===== config.mk =====
export PLATFORM = asap7
export DESIGN_NAME = mem_stage
export DESIGN_NICKNAME = d
export VERILOG_FILES = /design/src/rtl/mem_stage.sv
export SDC_FILE = /design/constraint.sdc
export NUM_CORES = 1
export LEC_CHECK = 0
export BUFFER_PORTS_ARGS = -buffer_cell BUFx2_ASAP7_75t_R
export CAP_MARGIN = 20
export CORE_MARGIN = 2
export CORE_UTILIZATION = 45
export CORNER = TC
export DETAILED_ROUTE_END_ITERATION = 8
export PLACE_DENSITY = 0.71
export SLEW_MARGIN = 15
export SYNTH_ARGS = -nofsm -noshare
export SYNTH_HDL_FRONTEND = slang
export SYNTH_SLANG_ARGS = --single-unit
export TNS_END_PERCENT = 10

===== constraint.sdc =====
# times in ps, capacitances in fF
create_clock -name clk -period 570 [get_ports clk]
set_input_delay 0 -clock clk [delete_from_list [all_inputs] [get_ports clk]]
set_output_delay 0 -clock clk [all_outputs]
set_load 2 [all_outputs]

===== src/rtl/mem_stage.sv =====
// Memory stage: passes ALU results to m_wb, or runs one data-memory access per
// load/store with byte-lane steering, load extension and alignment checks.
module mem_stage #(
    parameter int ADDR_W = 32,
    parameter int XLEN   = 32
) (
    input  logic              clk,
    input  logic              rst,
    input  logic              in_valid,
    output logic              in_ready,
    input  logic [4:0]        in_rd_addr,
    input  logic [XLEN-1:0]   in_result,
    input  logic [XLEN-1:0]   in_store_data,
    input  logic              in_load,
    input  logic              in_store,
    input  logic [2:0]        in_funct3,
    input  logic              in_writeback_en,
    output logic              dmem_req_valid,
    input  logic              dmem_req_ready,
    output logic [ADDR_W-1:0] dmem_req_addr,
    output logic              dmem_req_we,
    output logic [XLEN-1:0]   dmem_req_wdata,
    output logic [3:0]        dmem_req_be,
    input  logic              dmem_resp_valid,
    input  logic [XLEN-1:0]   dmem_resp_rdata,
    output logic              out_valid,
    output logic [4:0]        out_rd_addr,
    output logic [XLEN-1:0]   out_rd,
    output logic              out_writeback_en,
    output logic              misaligned,
    output logic [1:0]        dbg_state
);

    // Handshake: a transfer happens on a rising edge where valid and ready are
    // both high; a request's payload stays stable from valid until that edge.
    localparam logic [1:0] S_IDLE = 2'd0;
    localparam logic [1:0] S_REQ  = 2'd1;
    localparam logic [1:0] S_WAIT = 2'd2;

    logic [1:0]        r_state;
    logic [ADDR_W-1:0] r_addr;
    logic              r_we;
    logic [XLEN-1:0]   r_wdata;
    logic [3:0]        r_be;
    logic [2:0]        r_funct3;
    logic [1:0]        r_off;
    logic [4:0]        r_rd_addr;
    logic              r_wb_en;
    logic              r_resp_done;
    logic              r_out_valid;
    logic [4:0]        r_out_rd_addr;
    logic [XLEN-1:0]   r_out_rd;
    logic              r_out_wb;
    logic              r_misaligned;

    logic              w_accept;
    logic              w_is_mem;
    logic              w_is_store;
    logic [1:0]        w_off;
    logic              w_fault;
    logic [3:0]        w_be;
    logic [XLEN-1:0]   w_wdata;
    logic [7:0]        w_byte;
    logic [15:0]       w_half;
    logic [XLEN-1:0]   w_load_data;

    assign w_accept   = in_valid && (r_state == S_IDLE);
    assign w_is_mem   = in_load || in_store;
    assign w_is_store = in_store && !in_load;
    assign w_off      = in_result[1:0];

    always_comb begin
        w_fault = 1'b0;
        if (w_is_mem) begin
            case (in_funct3)
                3'b000, 3'b100: w_fault = 1'b0;
                3'b001, 3'b101: w_fault = w_off[0];
                3'b010:         w_fault = |w_off;
                default:        w_fault = 1'b1;
            endcase
        end
    end

    // Store data is replicated across lanes so memory only needs the enables.
    always_comb begin
        w_be    = 4'b1111;
        w_wdata = '0;
        if (w_is_store) begin
            case (in_funct3[1:0])
                2'b00: begin
                    w_be    = 4'b0001 << w_off;
                    w_wdata = {4{in_store_data[7:0]}};
                end
                2'b01: begin
                    w_be    = w_off[1] ? 4'b1100 : 4'b0011;
                    w_wdata = {2{in_store_data[15:0]}};
                end
                default: begin
                    w_be    = 4'b1111;
                    w_wdata = in_store_data;
                end
            endcase
        end
    end

    always_comb begin
        case (r_off)
            2'd0:    w_byte = dmem_resp_rdata[7:0];
            2'd1:    w_byte = dmem_resp_rdata[15:8];
            2'd2:    w_byte = dmem_resp_rdata[23:16];
            default: w_byte = dmem_resp_rdata[31:24];
        endcase
        w_half = r_off[1] ? dmem_resp_rdata[31:16] : dmem_resp_rdata[15:0];
        case (r_funct3)
            3'b000:  w_load_data = {{(XLEN-8){w_byte[7]}}, w_byte};
            3'b100:  w_load_data = {{(XLEN-8){1'b0}}, w_byte};
            3'b001:  w_load_data = {{(XLEN-16){w_half[15]}}, w_half};
            3'b101:  w_load_data = {{(XLEN-16){1'b0}}, w_half};
            default: w_load_data = dmem_resp_rdata;
        endcase
    end

    always_ff @(posedge clk or negedge rst) begin
        if (!rst) begin
            r_state       <= S_IDLE;
            r_addr        <= '0;
            r_we          <= 1'b0;
            r_wdata       <= '0;
            r_be          <= 4'b0000;
            r_funct3      <= 3'b000;
            r_off         <= 2'b00;
            r_rd_addr     <= 5'd0;
            r_wb_en       <= 1'b0;
            r_resp_done   <= 1'b0;
            r_out_valid   <= 1'b0;
            r_out_rd_addr <= 5'd0;
            r_out_rd      <= '0;
            r_out_wb      <= 1'b0;
            r_misaligned  <= 1'b0;
        end else begin
            r_out_valid  <= 1'b0;
            r_misaligned <= 1'b0;
            case (r_state)
                S_IDLE: begin
                    if (w_accept) begin
                        r_rd_addr <= in_rd_addr;
                        r_wb_en   <= in_writeback_en && (in_rd_addr != 5'd0);
                        if (!w_is_mem || w_fault) begin
                            r_out_valid   <= 1'b1;
                            r_misaligned  <= w_fault;
                            r_out_rd_addr <= in_rd_addr;
                            r_out_rd      <= in_result;
                            r_out_wb      <= in_writeback_en && (in_rd_addr != 5'd0) && !w_is_mem;
                        end else begin
                            r_state  <= S_REQ;
                            r_addr   <= {in_result[ADDR_W-1:2], 2'b00};
                            r_we     <= w_is_store;
                            r_wdata  <= w_wdata;
                            r_be     <= w_be;
                            r_funct3 <= in_funct3;
                            r_off    <= w_off;
                        end
                    end
                end
                S_REQ: begin
                    if (dmem_req_ready) begin
                        if (r_we) begin
                            r_state       <= S_IDLE;
                            r_out_valid   <= 1'b1;
                            r_out_rd_addr <= r_rd_addr;
                            r_out_wb      <= 1'b0;
                        end else begin
                            r_state <= S_WAIT;
                        end
                    end
                end
                S_WAIT: begin
                    // Stay one extra cycle so upstream remains stalled while the result drains.
                    if (r_resp_done) begin
                        r_state     <= S_IDLE;
                        r_resp_done <= 1'b0;
                    end else if (dmem_resp_valid) begin
                        r_resp_done   <= 1'b1;
                        r_out_valid   <= 1'b1;
                        r_out_rd_addr <= r_rd_addr;
                        r_out_rd      <= w_load_data;
                        r_out_wb      <= r_wb_en;
                    end
                end
                default: r_state <= S_IDLE;
            endcase
        end
    end

    assign in_ready         = (r_state == S_IDLE);
    assign dmem_req_valid   = (r_state == S_REQ);
    assign dmem_req_addr    = r_addr;
    assign dmem_req_we      = r_we;
    assign dmem_req_wdata   = r_wdata;
    assign dmem_req_be      = r_be;
    assign out_valid        = r_out_valid;
    assign out_rd_addr      = r_out_rd_addr;
    assign out_rd           = r_out_rd;
    assign out_writeback_en = r_out_wb;
    assign misaligned       = r_misaligned;
    assign dbg_state        = r_state;

endmodule


==> results.toml, run 1 <==
[sta]
final-max-slew-violation-count = 0
setup_viol = 0
grt_setup_unrepaired = "no"
hold_viol = 3
fin_tns_setup_ps = 0
hold_ws_ps = -1.64
min_period_ps = 434
skew_ps = 4.69
worstMarginPinSlew_ps = 245
max_freq_mhz = 2300
slew_headroom_pct = 23.4
fin_crit_sh_pct = 76.2

[worst_setup_path]
reg2reg_from = "dbg_state[0]"
ff2ff_path_depth = 7
r2r_slack_ps = 136
critPathLaunch = "dbg_state[0]"
r2r-end = "out_rd[21]"
worstSetupPathType = "reg -> reg"
cp-end-kind = "flip-flop"
cp-start-kind = "flip-flop"
crit_required_ps = 647
crit_path_end = "out_rd[21]"
worst_ep_arrival_time_ps = 512
cp_max_fo = 68

[drt]
vias = 9909
avgRoutedWirePerCell_um = 2.11
routed_wl_um = 3220
drt_iter0_markers = 304
drc = 0
viasPerCell = 6.51
ant_nets = 0
dr.pass1.iters = 4

[grt]
grt_pass1_wl_um = 4610
grt_max_degree = 76
grtUsageTotal_pct = 9.99
gr-total-overflow = 0
first_global_vias = 8370

[cts]
cts_max_level = 4
clockRootBuffer = "BUFx4"
cts_tree = "done"
clk_latency_ps = 83
cts_buffers = 17
cts.clk_slew.worst_paths_ps = 15
postCtsSetupBuffers = 0
hold_buffers = 235
clkSinkCount = 121
cts_resized = 0
clock_path_buffers = 2

[yosys]
synth-main-ff-cell = "DFFASRHQNx1"
ys_warn_count = 1
yosysTopAreaCellShare_pct = 46.3
synth_area_per_cell_sq_um = 0.135
synthArstFlopShare_pct = 100
synth_area_leaders = "DFFASRHQNx1 46%, AO21x1 11%, AND2x2 6.2%"
netlist_area_sq_um = 99.1
yosysTopAreaCell = "DFFASRHQNx1"
synth_seq_cells = 121
yosys.cell_types.count = 34
syn_inst = 736
ys_seq_area_share_pct = 46.3

[power]
p_per_area_nw_per_um2 = 10100
power_mw = 1.52
max-vdd-ir-drop_v = 0.00356
p_leak_nw = 114

[placement]
gp_congestion = 0.559
port_buffers = 222
placed_cells = 1137
place_area_sq_um = 120
place_hpwl_um = 2050

[cells_and_area]
final_cell_area_sq_um = 151
fillCellCount = 1077
multi_input_area_sq_um = 43.1
areaGrowthSynthToFinish_pct = 52.1
diodes = 0
drive_above_1_share_pct = 54.7
nets = 1514
final-seq-area_sq_um = 45.9
fin_cells = 1523

[die]
chipHeight_um = 18.8
fp.coreArea_sq_um = 215
dieArea_sq_um = 355
io_pins = 225
initial_utilization_pct = 46.1
rows = 54
die_x_um = 18.8

[outcome]
violations = "negative hold slack"
outcome = "finished with violations"

[min_path]
worstHoldPathType = "in -> async"

[run]
max-cap-violations = 0
[through the flow]
stage	hold slack [ps]	utilization (%)	setup slack, ps
after global routing	-2.45	70.1	131
after floorplan	-21.2	-	284
final	-1.64	70.1	136
after global placement	28.0	55.7	177
after detailed placement	28.0	55.7	177
after CTS	-39.5	66.1	160
[cells in the mapped netlist (9+ instances only)]
| cell type | number |
|---|---|
| AO21x1 | 129 |
| AO22x1 | 24 |
| AO221x1 | 13 |
| AND3x1 | 17 |
| NAND2x1 | 27 |
| OA21x2 | 35 |
| AO22x2 | 9 |
| BUFx2 | 40 |
| BUFx3 | 10 |
| OA211x2 | 28 |
| OR3x1 | 22 |
| DFFASRHQNx1 | 121 |
| OR2x2 | 13 |
| INVx1 | 126 |
| AND2x2 | 70 |
[worst min path at each step]
stage                          startpoint            endpoint
after floorplan                       rst        dbg_state[0]
after global placement      in_rd_addr[1]        r_rd_addr[1]
after detailed placement    in_rd_addr[1]        r_rd_addr[1]
after CTS                 dmem_resp_valid         r_resp_done
after global routing                  rst  dmem_req_wdata[31]
final                                 rst      dmem_req_be[0]
[cell type report]
cell class / instances / area share, %
well taps: 108 / 2.09
tie cells: 123 / 3.57
inverters: 128 / 3.74
clock buffers: 20 / 2.53
multi-input cells: 431 / 28.6
clock inverters: 12 / 0.871
repair buffers: 580 / 28.1
flip-flops and latches: 121 / 30.4
[registers in the layout, summed over array words and instances, names as in the netlist]
signal / flops
dmem_req_wdata: 32
out_rd: 32
dmem_req_addr: 30
out_rd_addr: 5
r_rd_addr: 5
dmem_req_be: 4
r_funct3: 3
dbg_state: 2
r_off: 2
dmem_req_we: 1
misaligned: 1
out_valid: 1
out_writeback_en: 1
r_resp_done: 1
r_wb_en: 1
[routing by layer]
layer / global-route usage [%] / share of wire, % / vias up / wire (um)
M7: 0 / 0 / - / 0
M6: 0 / 0 / 0 / 0
M5: 3.74 / 4.7 / 0 / 151
M4: 4.43 / 14 / 140 / 453
M3: 19.4 / 49 / 877 / 1560
M2: 21.4 / 33 / 5223 / 1050
M1: - / - / 3669 / -
[layout by cell type (no fill, tap or decap), types with 17 or more instances in the layout]
master and instances:
AO21x1 129, AND3x1 17, NAND2x1 27, BUFx2 576, BUFx10 17, AO22x1 24
TIEHIx1 121, OA21x2 35, AND2x2 70, OR3x1 22, DFFASRHQNx1 121, INVx1 126
OA211x2 28
[where the power goes]
group	total (mW)	internal (mW)	switching, mW
sequential	0.469	0.400	0.0697
clock	0.267	0.148	0.119
combinational	0.787	0.398	0.389
total	1.52	0.946	0.578
[worst max-delay path: stages (launching register included)]
cell and delay [ps]:
DFFASRHQNx1 89, AND3x1 91, AOI21x1 24, BUFx3 63, AO21x1 47, BUFx2 20, OA211x2 30, BUFx2 20
[kinds of logic after synthesis]
kind of cell           share of synthesized area [%]
AND/OR/NAND/NOR                                 14.4
other                                         0.0883
XOR/XNOR                                       0.162
flip-flops                                      46.3
buffers and inverters                           10.1
AO/OA/AOI/OAI                                   29.0
(Power assumes the default switching activity.)
==> run 2, diff against run 1 <==
- clock period: 570 -> 400 ps (I/O delays scaled with it)
==> run 2 against run 1 <==
Compared with the run above: the run now ends clean; core utilization increased by 0.41 points; first-iteration DRC count decreased by 13%; clock skew increased by 0.43 ps; fmax increased by 20%; hold slack improved by 5.8 ps; register-to-register slack got worse by 98 ps; flip-flop and latch count unchanged.
==> results.toml, run 2 (synthesis gave the netlist of run 1 again) <==
[grt]
grt_max_degree = 69
gr-total-overflow = 0
grt_pass1_wl_um = 4650
grtUsageTotal_pct = 10.1
first_global_vias = 8514

[cells_and_area]
final-seq-area_sq_um = 45.9
diodes = 0
fin_cells = 1533
multi_input_area_sq_um = 43.1
areaGrowthSynthToFinish_pct = 53.0
drive_above_1_share_pct = 55.0
nets = 1524
fillCellCount = 1132
utilization_pct = 70.5
layout_commonest_cell = "BUFx2"
layout_common_cells = "576 x BUFx2, 129 x AO21x1, 126 x INVx1, 121 x DFFASRHQNx1, 121 x TIEHIx1"

[worst_setup_path]
worstSetupPathType = "reg -> reg"
crit_required_ps = 477
r2r_slack_ps = 37
critical-path-max-stage-delay_ps = 89
cp-start-kind = "flip-flop"
slowest_stage = "DFFASRHQNx1"
r2r-end = "out_rd[17]"
reg2reg_from = "dbg_state[0]"
critPathLaunch = "dbg_state[0]"
path_delay_family = "buffers and inverters"
path_cells = "AND3x1 -> BUFx3 -> AOI21x1 -> BUFx6f -> OR3x1 -> OA211x2 -> BUFx2"
crit_buf_inv = 3
ff2ff_path_depth = 7
cp_max_fo = 68
cp-end-kind = "flip-flop"
worst_ep_arrival_time_ps = 440

[cts]
cts.clk_slew.worst_paths_ps = 16
cts_tree = "done"
clock_path_buffers = 2
clockRootBuffer = "BUFx4"
clk_latency_ps = 84
postCtsSetupBuffers = 0
cts_buffers = 17
clkSinkCount = 121
hold_buffers = 238
cts_max_level = 4

[die]
fp.coreArea_sq_um = 215
dieArea_sq_um = 355
io_pins = 225
rows = 54
die_x_um = 18.8
chipHeight_um = 18.8
initial_utilization_pct = 46.1

[min_path]
hp-start = "in_result[5]"
hold_end = "out_rd[5]"
holdPathStages = 5
worstHoldPathType = "in -> reg"

[drt]
drt_iter0_markers = 266
viasPerCell = 6.50
dr.pass1.iters = 4
routed_wl_um = 3210
ant_nets = 0
vias = 9967
avgRoutedWirePerCell_um = 2.09
drc = 0

[sta]
skew_ps = 5.11
hold_ws_ps = 4.21
hold_viol = 0
grt_setup_unrepaired = "no"
slew_headroom_pct = 45.1
worstMarginPinSlew_ps = 176
fin_tns_setup_ps = 0
max_freq_mhz = 2760
min_period_ps = 363
final-max-slew-violation-count = 0
setup_viol = 0
fin_crit_sh_pct = 90.7

[placement]
port_buffers = 222
gp_congestion = 0.566
placed_cells = 1145
place_hpwl_um = 2100

[power]
p_per_area_nw_per_um2 = 14400
max-vdd-ir-drop_v = 0.00481
power_mw = 2.18
p_leak_nw = 116

[run]
max-cap-violations = 0

[outcome]
outcome = "finished, final reports clean"
[run 2: cell count changes in the layout (fill, tap and decap cells not counted), sizes merged]
cell / delta
BUF: +9
INV: +2
CKINVDC: -1
[run 2: tightest hold or removal path: stages]
cell     delay (ps)
BUFx2            13
BUFx2            18
AO21x1           15
OA211x2          23
AO21x1           15
[run 2: area by class of cell]
type                            instances  share of cell area, %
Clock inverter                         13                  0.760
Inverter                              128                   3.72
Sequential cell                       121                   30.3
Tap cell                              108                   2.08
Tie cell                              123                   3.55
Multi-Input combinational cell        431                   28.5
Clock buffer                           19                   2.47
Timing Repair Buffer                  590                   28.7
[run 2: power by group]
part           internal, mW  total [mW]  switching, mW
logic                 0.575        1.15          0.573
clock network         0.209       0.378          0.169
registers             0.569       0.657         0.0878
total                  1.35        2.18          0.830
[run 2: worst max-delay path by stage]
stage | cells past startpoint | end
6_report | 7 | out_rd[17]
2_1_floorplan | 7 | out_rd[22]
4_1_cts | 8 | out_rd[6]
5_1_grt | 8 | out_rd[21]
3_5_place_dp | 5 | out_rd[19]
3_3_place_gp | 5 | out_rd[16]
[run 2: through the flow]
stage,setup WS [ps],instance area (sq um)
detailed placement,74.0,121
floorplan,114,104
CTS,62.8,143
global placement,77.7,121
finish,37.3,152
global route,29.6,152
[run 2: layer usage]
layer  routed length, um  share of wire (%)  global-route usage [%]  up-vias
M5                   157                4.9                    4.05        0
M2                  1060                 33                    21.7     5315
M4                   444                 14                    4.19      145
M3                  1550                 48                    19.7      818
M6                     0                  0                       0        0
M1                     -                  -                       -     3689
M7                     0                  0                       0        -
==> run 3, diff against run 2 <==
- BUFFER_PORTS_ARGS: -buffer_cell BUFx2_ASAP7_75t_R -> default
- DONT_BUFFER_PORTS: default -> 1
- PLACE_DENSITY: 0.71 -> default
==> run 3 against run 2 <==
Compared with the run above: the run now ends with negative hold slack unresolved; critical path depth decreased by 1; sequential power is essentially flat; clock skew fell by 0.14 ps; clock power increased by 4%; critical endpoint is now out_rd[30]; total power decreased by 0.78%; first-iteration DRC count is 27% lower; non-clock buffer count shrank 152; largest power group unchanged.
==> results.toml, run 3 (synthesis gave the netlist of run 1 again) <==
[die]
chipHeight_um = 18.8
die_x_um = 18.8
fp.coreArea_sq_um = 215
io_pins = 225
dieArea_sq_um = 355
initial_utilization_pct = 46.1
rows = 54

[power]
p_per_area_nw_per_um2 = 15400
p_leak_nw = 107
max-vdd-ir-drop_v = 0.00488

[worst_setup_path]
cp-end-kind = "flip-flop"
slowest_stage = "DFFASRHQNx1"
critical-path-max-stage-delay_ps = 85
worst_ep_arrival_time_ps = 417
cp-start-kind = "flip-flop"
cp_max_fo = 16
path_cells = "INVx1 -> AO21x1 -> AO32x1 -> AO221x2 -> OA211x2 -> BUFx2"
worstSetupPathType = "reg -> reg"
crit_required_ps = 464

[sta]
hold_viol = 47
final-max-slew-violation-count = 0
fin_tns_setup_ps = 0
max_freq_mhz = 2830
skew_ps = 4.98
fin_crit_sh_pct = 88.4
hold_ws_ps = -23.4
slew_headroom_pct = 21.6
worstMarginPinSlew_ps = 251
setup_viol = 0
min_period_ps = 354
grt_setup_unrepaired = "no"

[grt]
first_global_vias = 7351
grt_max_degree = 122
gr-total-overflow = 0
grt_pass1_wl_um = 4230
grtUsageTotal_pct = 9.34

[cells_and_area]
layout_common_cells = "425 x BUFx2, 129 x AO21x1, 126 x INVx1, 121 x DFFASRHQNx1, 121 x TIEHIx1"
fin_cells = 1381
nets = 1372
drive_above_1_share_pct = 49.6
layout_commonest_cell = "BUFx2"
areaGrowthSynthToFinish_pct = 42.1
diodes = 0

[drt]
viasPerCell = 6.75
routed_wl_um = 3120
drt_iter0_markers = 195
route.m4.wl_um = 440
avgRoutedWirePerCell_um = 2.26
drc = 0
m2Wirelength_um = 976
ant_nets = 0
vias = 9320
dr.pass1.iters = 4
dr_wl_m3_um = 1540

[cts]
postCtsSetupBuffers = 0
clk_latency_ps = 83
clockRootBuffer = "BUFx4"
cts.clk_slew.worst_paths_ps = 16
clkSinkCount = 121
cts_max_level = 4
clock_path_buffers = 2
cts_buffers = 17
cts_tree = "done"

[placement]
gp_congestion = 0.579
place_hpwl_um = 2060
placed_cells = 922
port_buffers = 0

[run]
max-cap-violations = 0

[min_path]
worstHoldPathType = "in -> reg"

[outcome]
outcome = "finished with violations"
violations = "negative hold slack"
[run 3: cell count changes in the layout (fill, tap and decap cells not counted), moves of 2 or more]
cell   delta
BUFx2   -151
INVx3     -4
BUFx8     +2
INVx4     +2
[run 3: worst paths after layout]
check	slack [ps]	depth (start not counted)	end	startpoint
setup / recovery	46	6	out_rd[30]	r_off[1]
hold / removal	-23	4	out_rd[13]	in_result[13]
setup reg to reg	46	6	out_rd[30]	r_off[1]
hold reg to reg	76	2	dmem_req_be[0]	dmem_req_be[0]
max in group asynchronous	313	5	dmem_req_wdata[14]	rst
min in group asynchronous	-5	5	dmem_req_addr[14]	rst
[run 3: critical path: cells and delay by family (launching register included)]
| family | cells | cell delay, ps |
|---|---|---|
| AO/OA/AOI/OAI | 4 | 191 |
| flip-flops | 1 | 85 |
| buffers and inverters | 2 | 51 |
[run 3: where the power goes]
group,internal (mW),switching (mW)
Sequential,0.570,0.0884
Combinational,0.551,0.563
Clock,0.227,0.168
Total,1.35,0.819
[run 3: final cells by class]
cell class	count	area (sq um)
multi-input cells	431	43.1
clock inverters	11	1.05
fillers	1155	74.2
repair buffers	438	32.4
clock buffers	21	4.13
flip-flops and latches	121	45.9
well taps	108	3.15
tie cells	123	5.38
inverters	128	5.64
[run 3: timing repair]
item                       in CTS  in global routing
hold endpoints to repair      242                120
setup endpoints to repair       0                  0
hold buffers                  195                232
[run 3: layer usage]
layer,global-route usage [%],share of wire (%),up-vias
M7,0,0,-
M6,0,0,0
M5,3.93,5.2,0
M4,5.74,14,168
M3,18.0,49,791
M2,18.3,31,4976
M1,-,-,3385
[run 3: stage by stage]
stage	instance area (sq um)	setup slack [ps]	total power, mW	hold WS (ps)	util, %
after CTS	124	53.8	1.99	-62.7	57.6
after global routing	141	37.7	2.24	-27.2	65.5
final	141	46.4	2.17	-23.4	65.5
after floorplan	104	114	1.40	-21.2	-
after detailed placement	104	75.7	1.47	-16.0	48.5
after global placement	104	82.1	1.46	-15.8	48.5
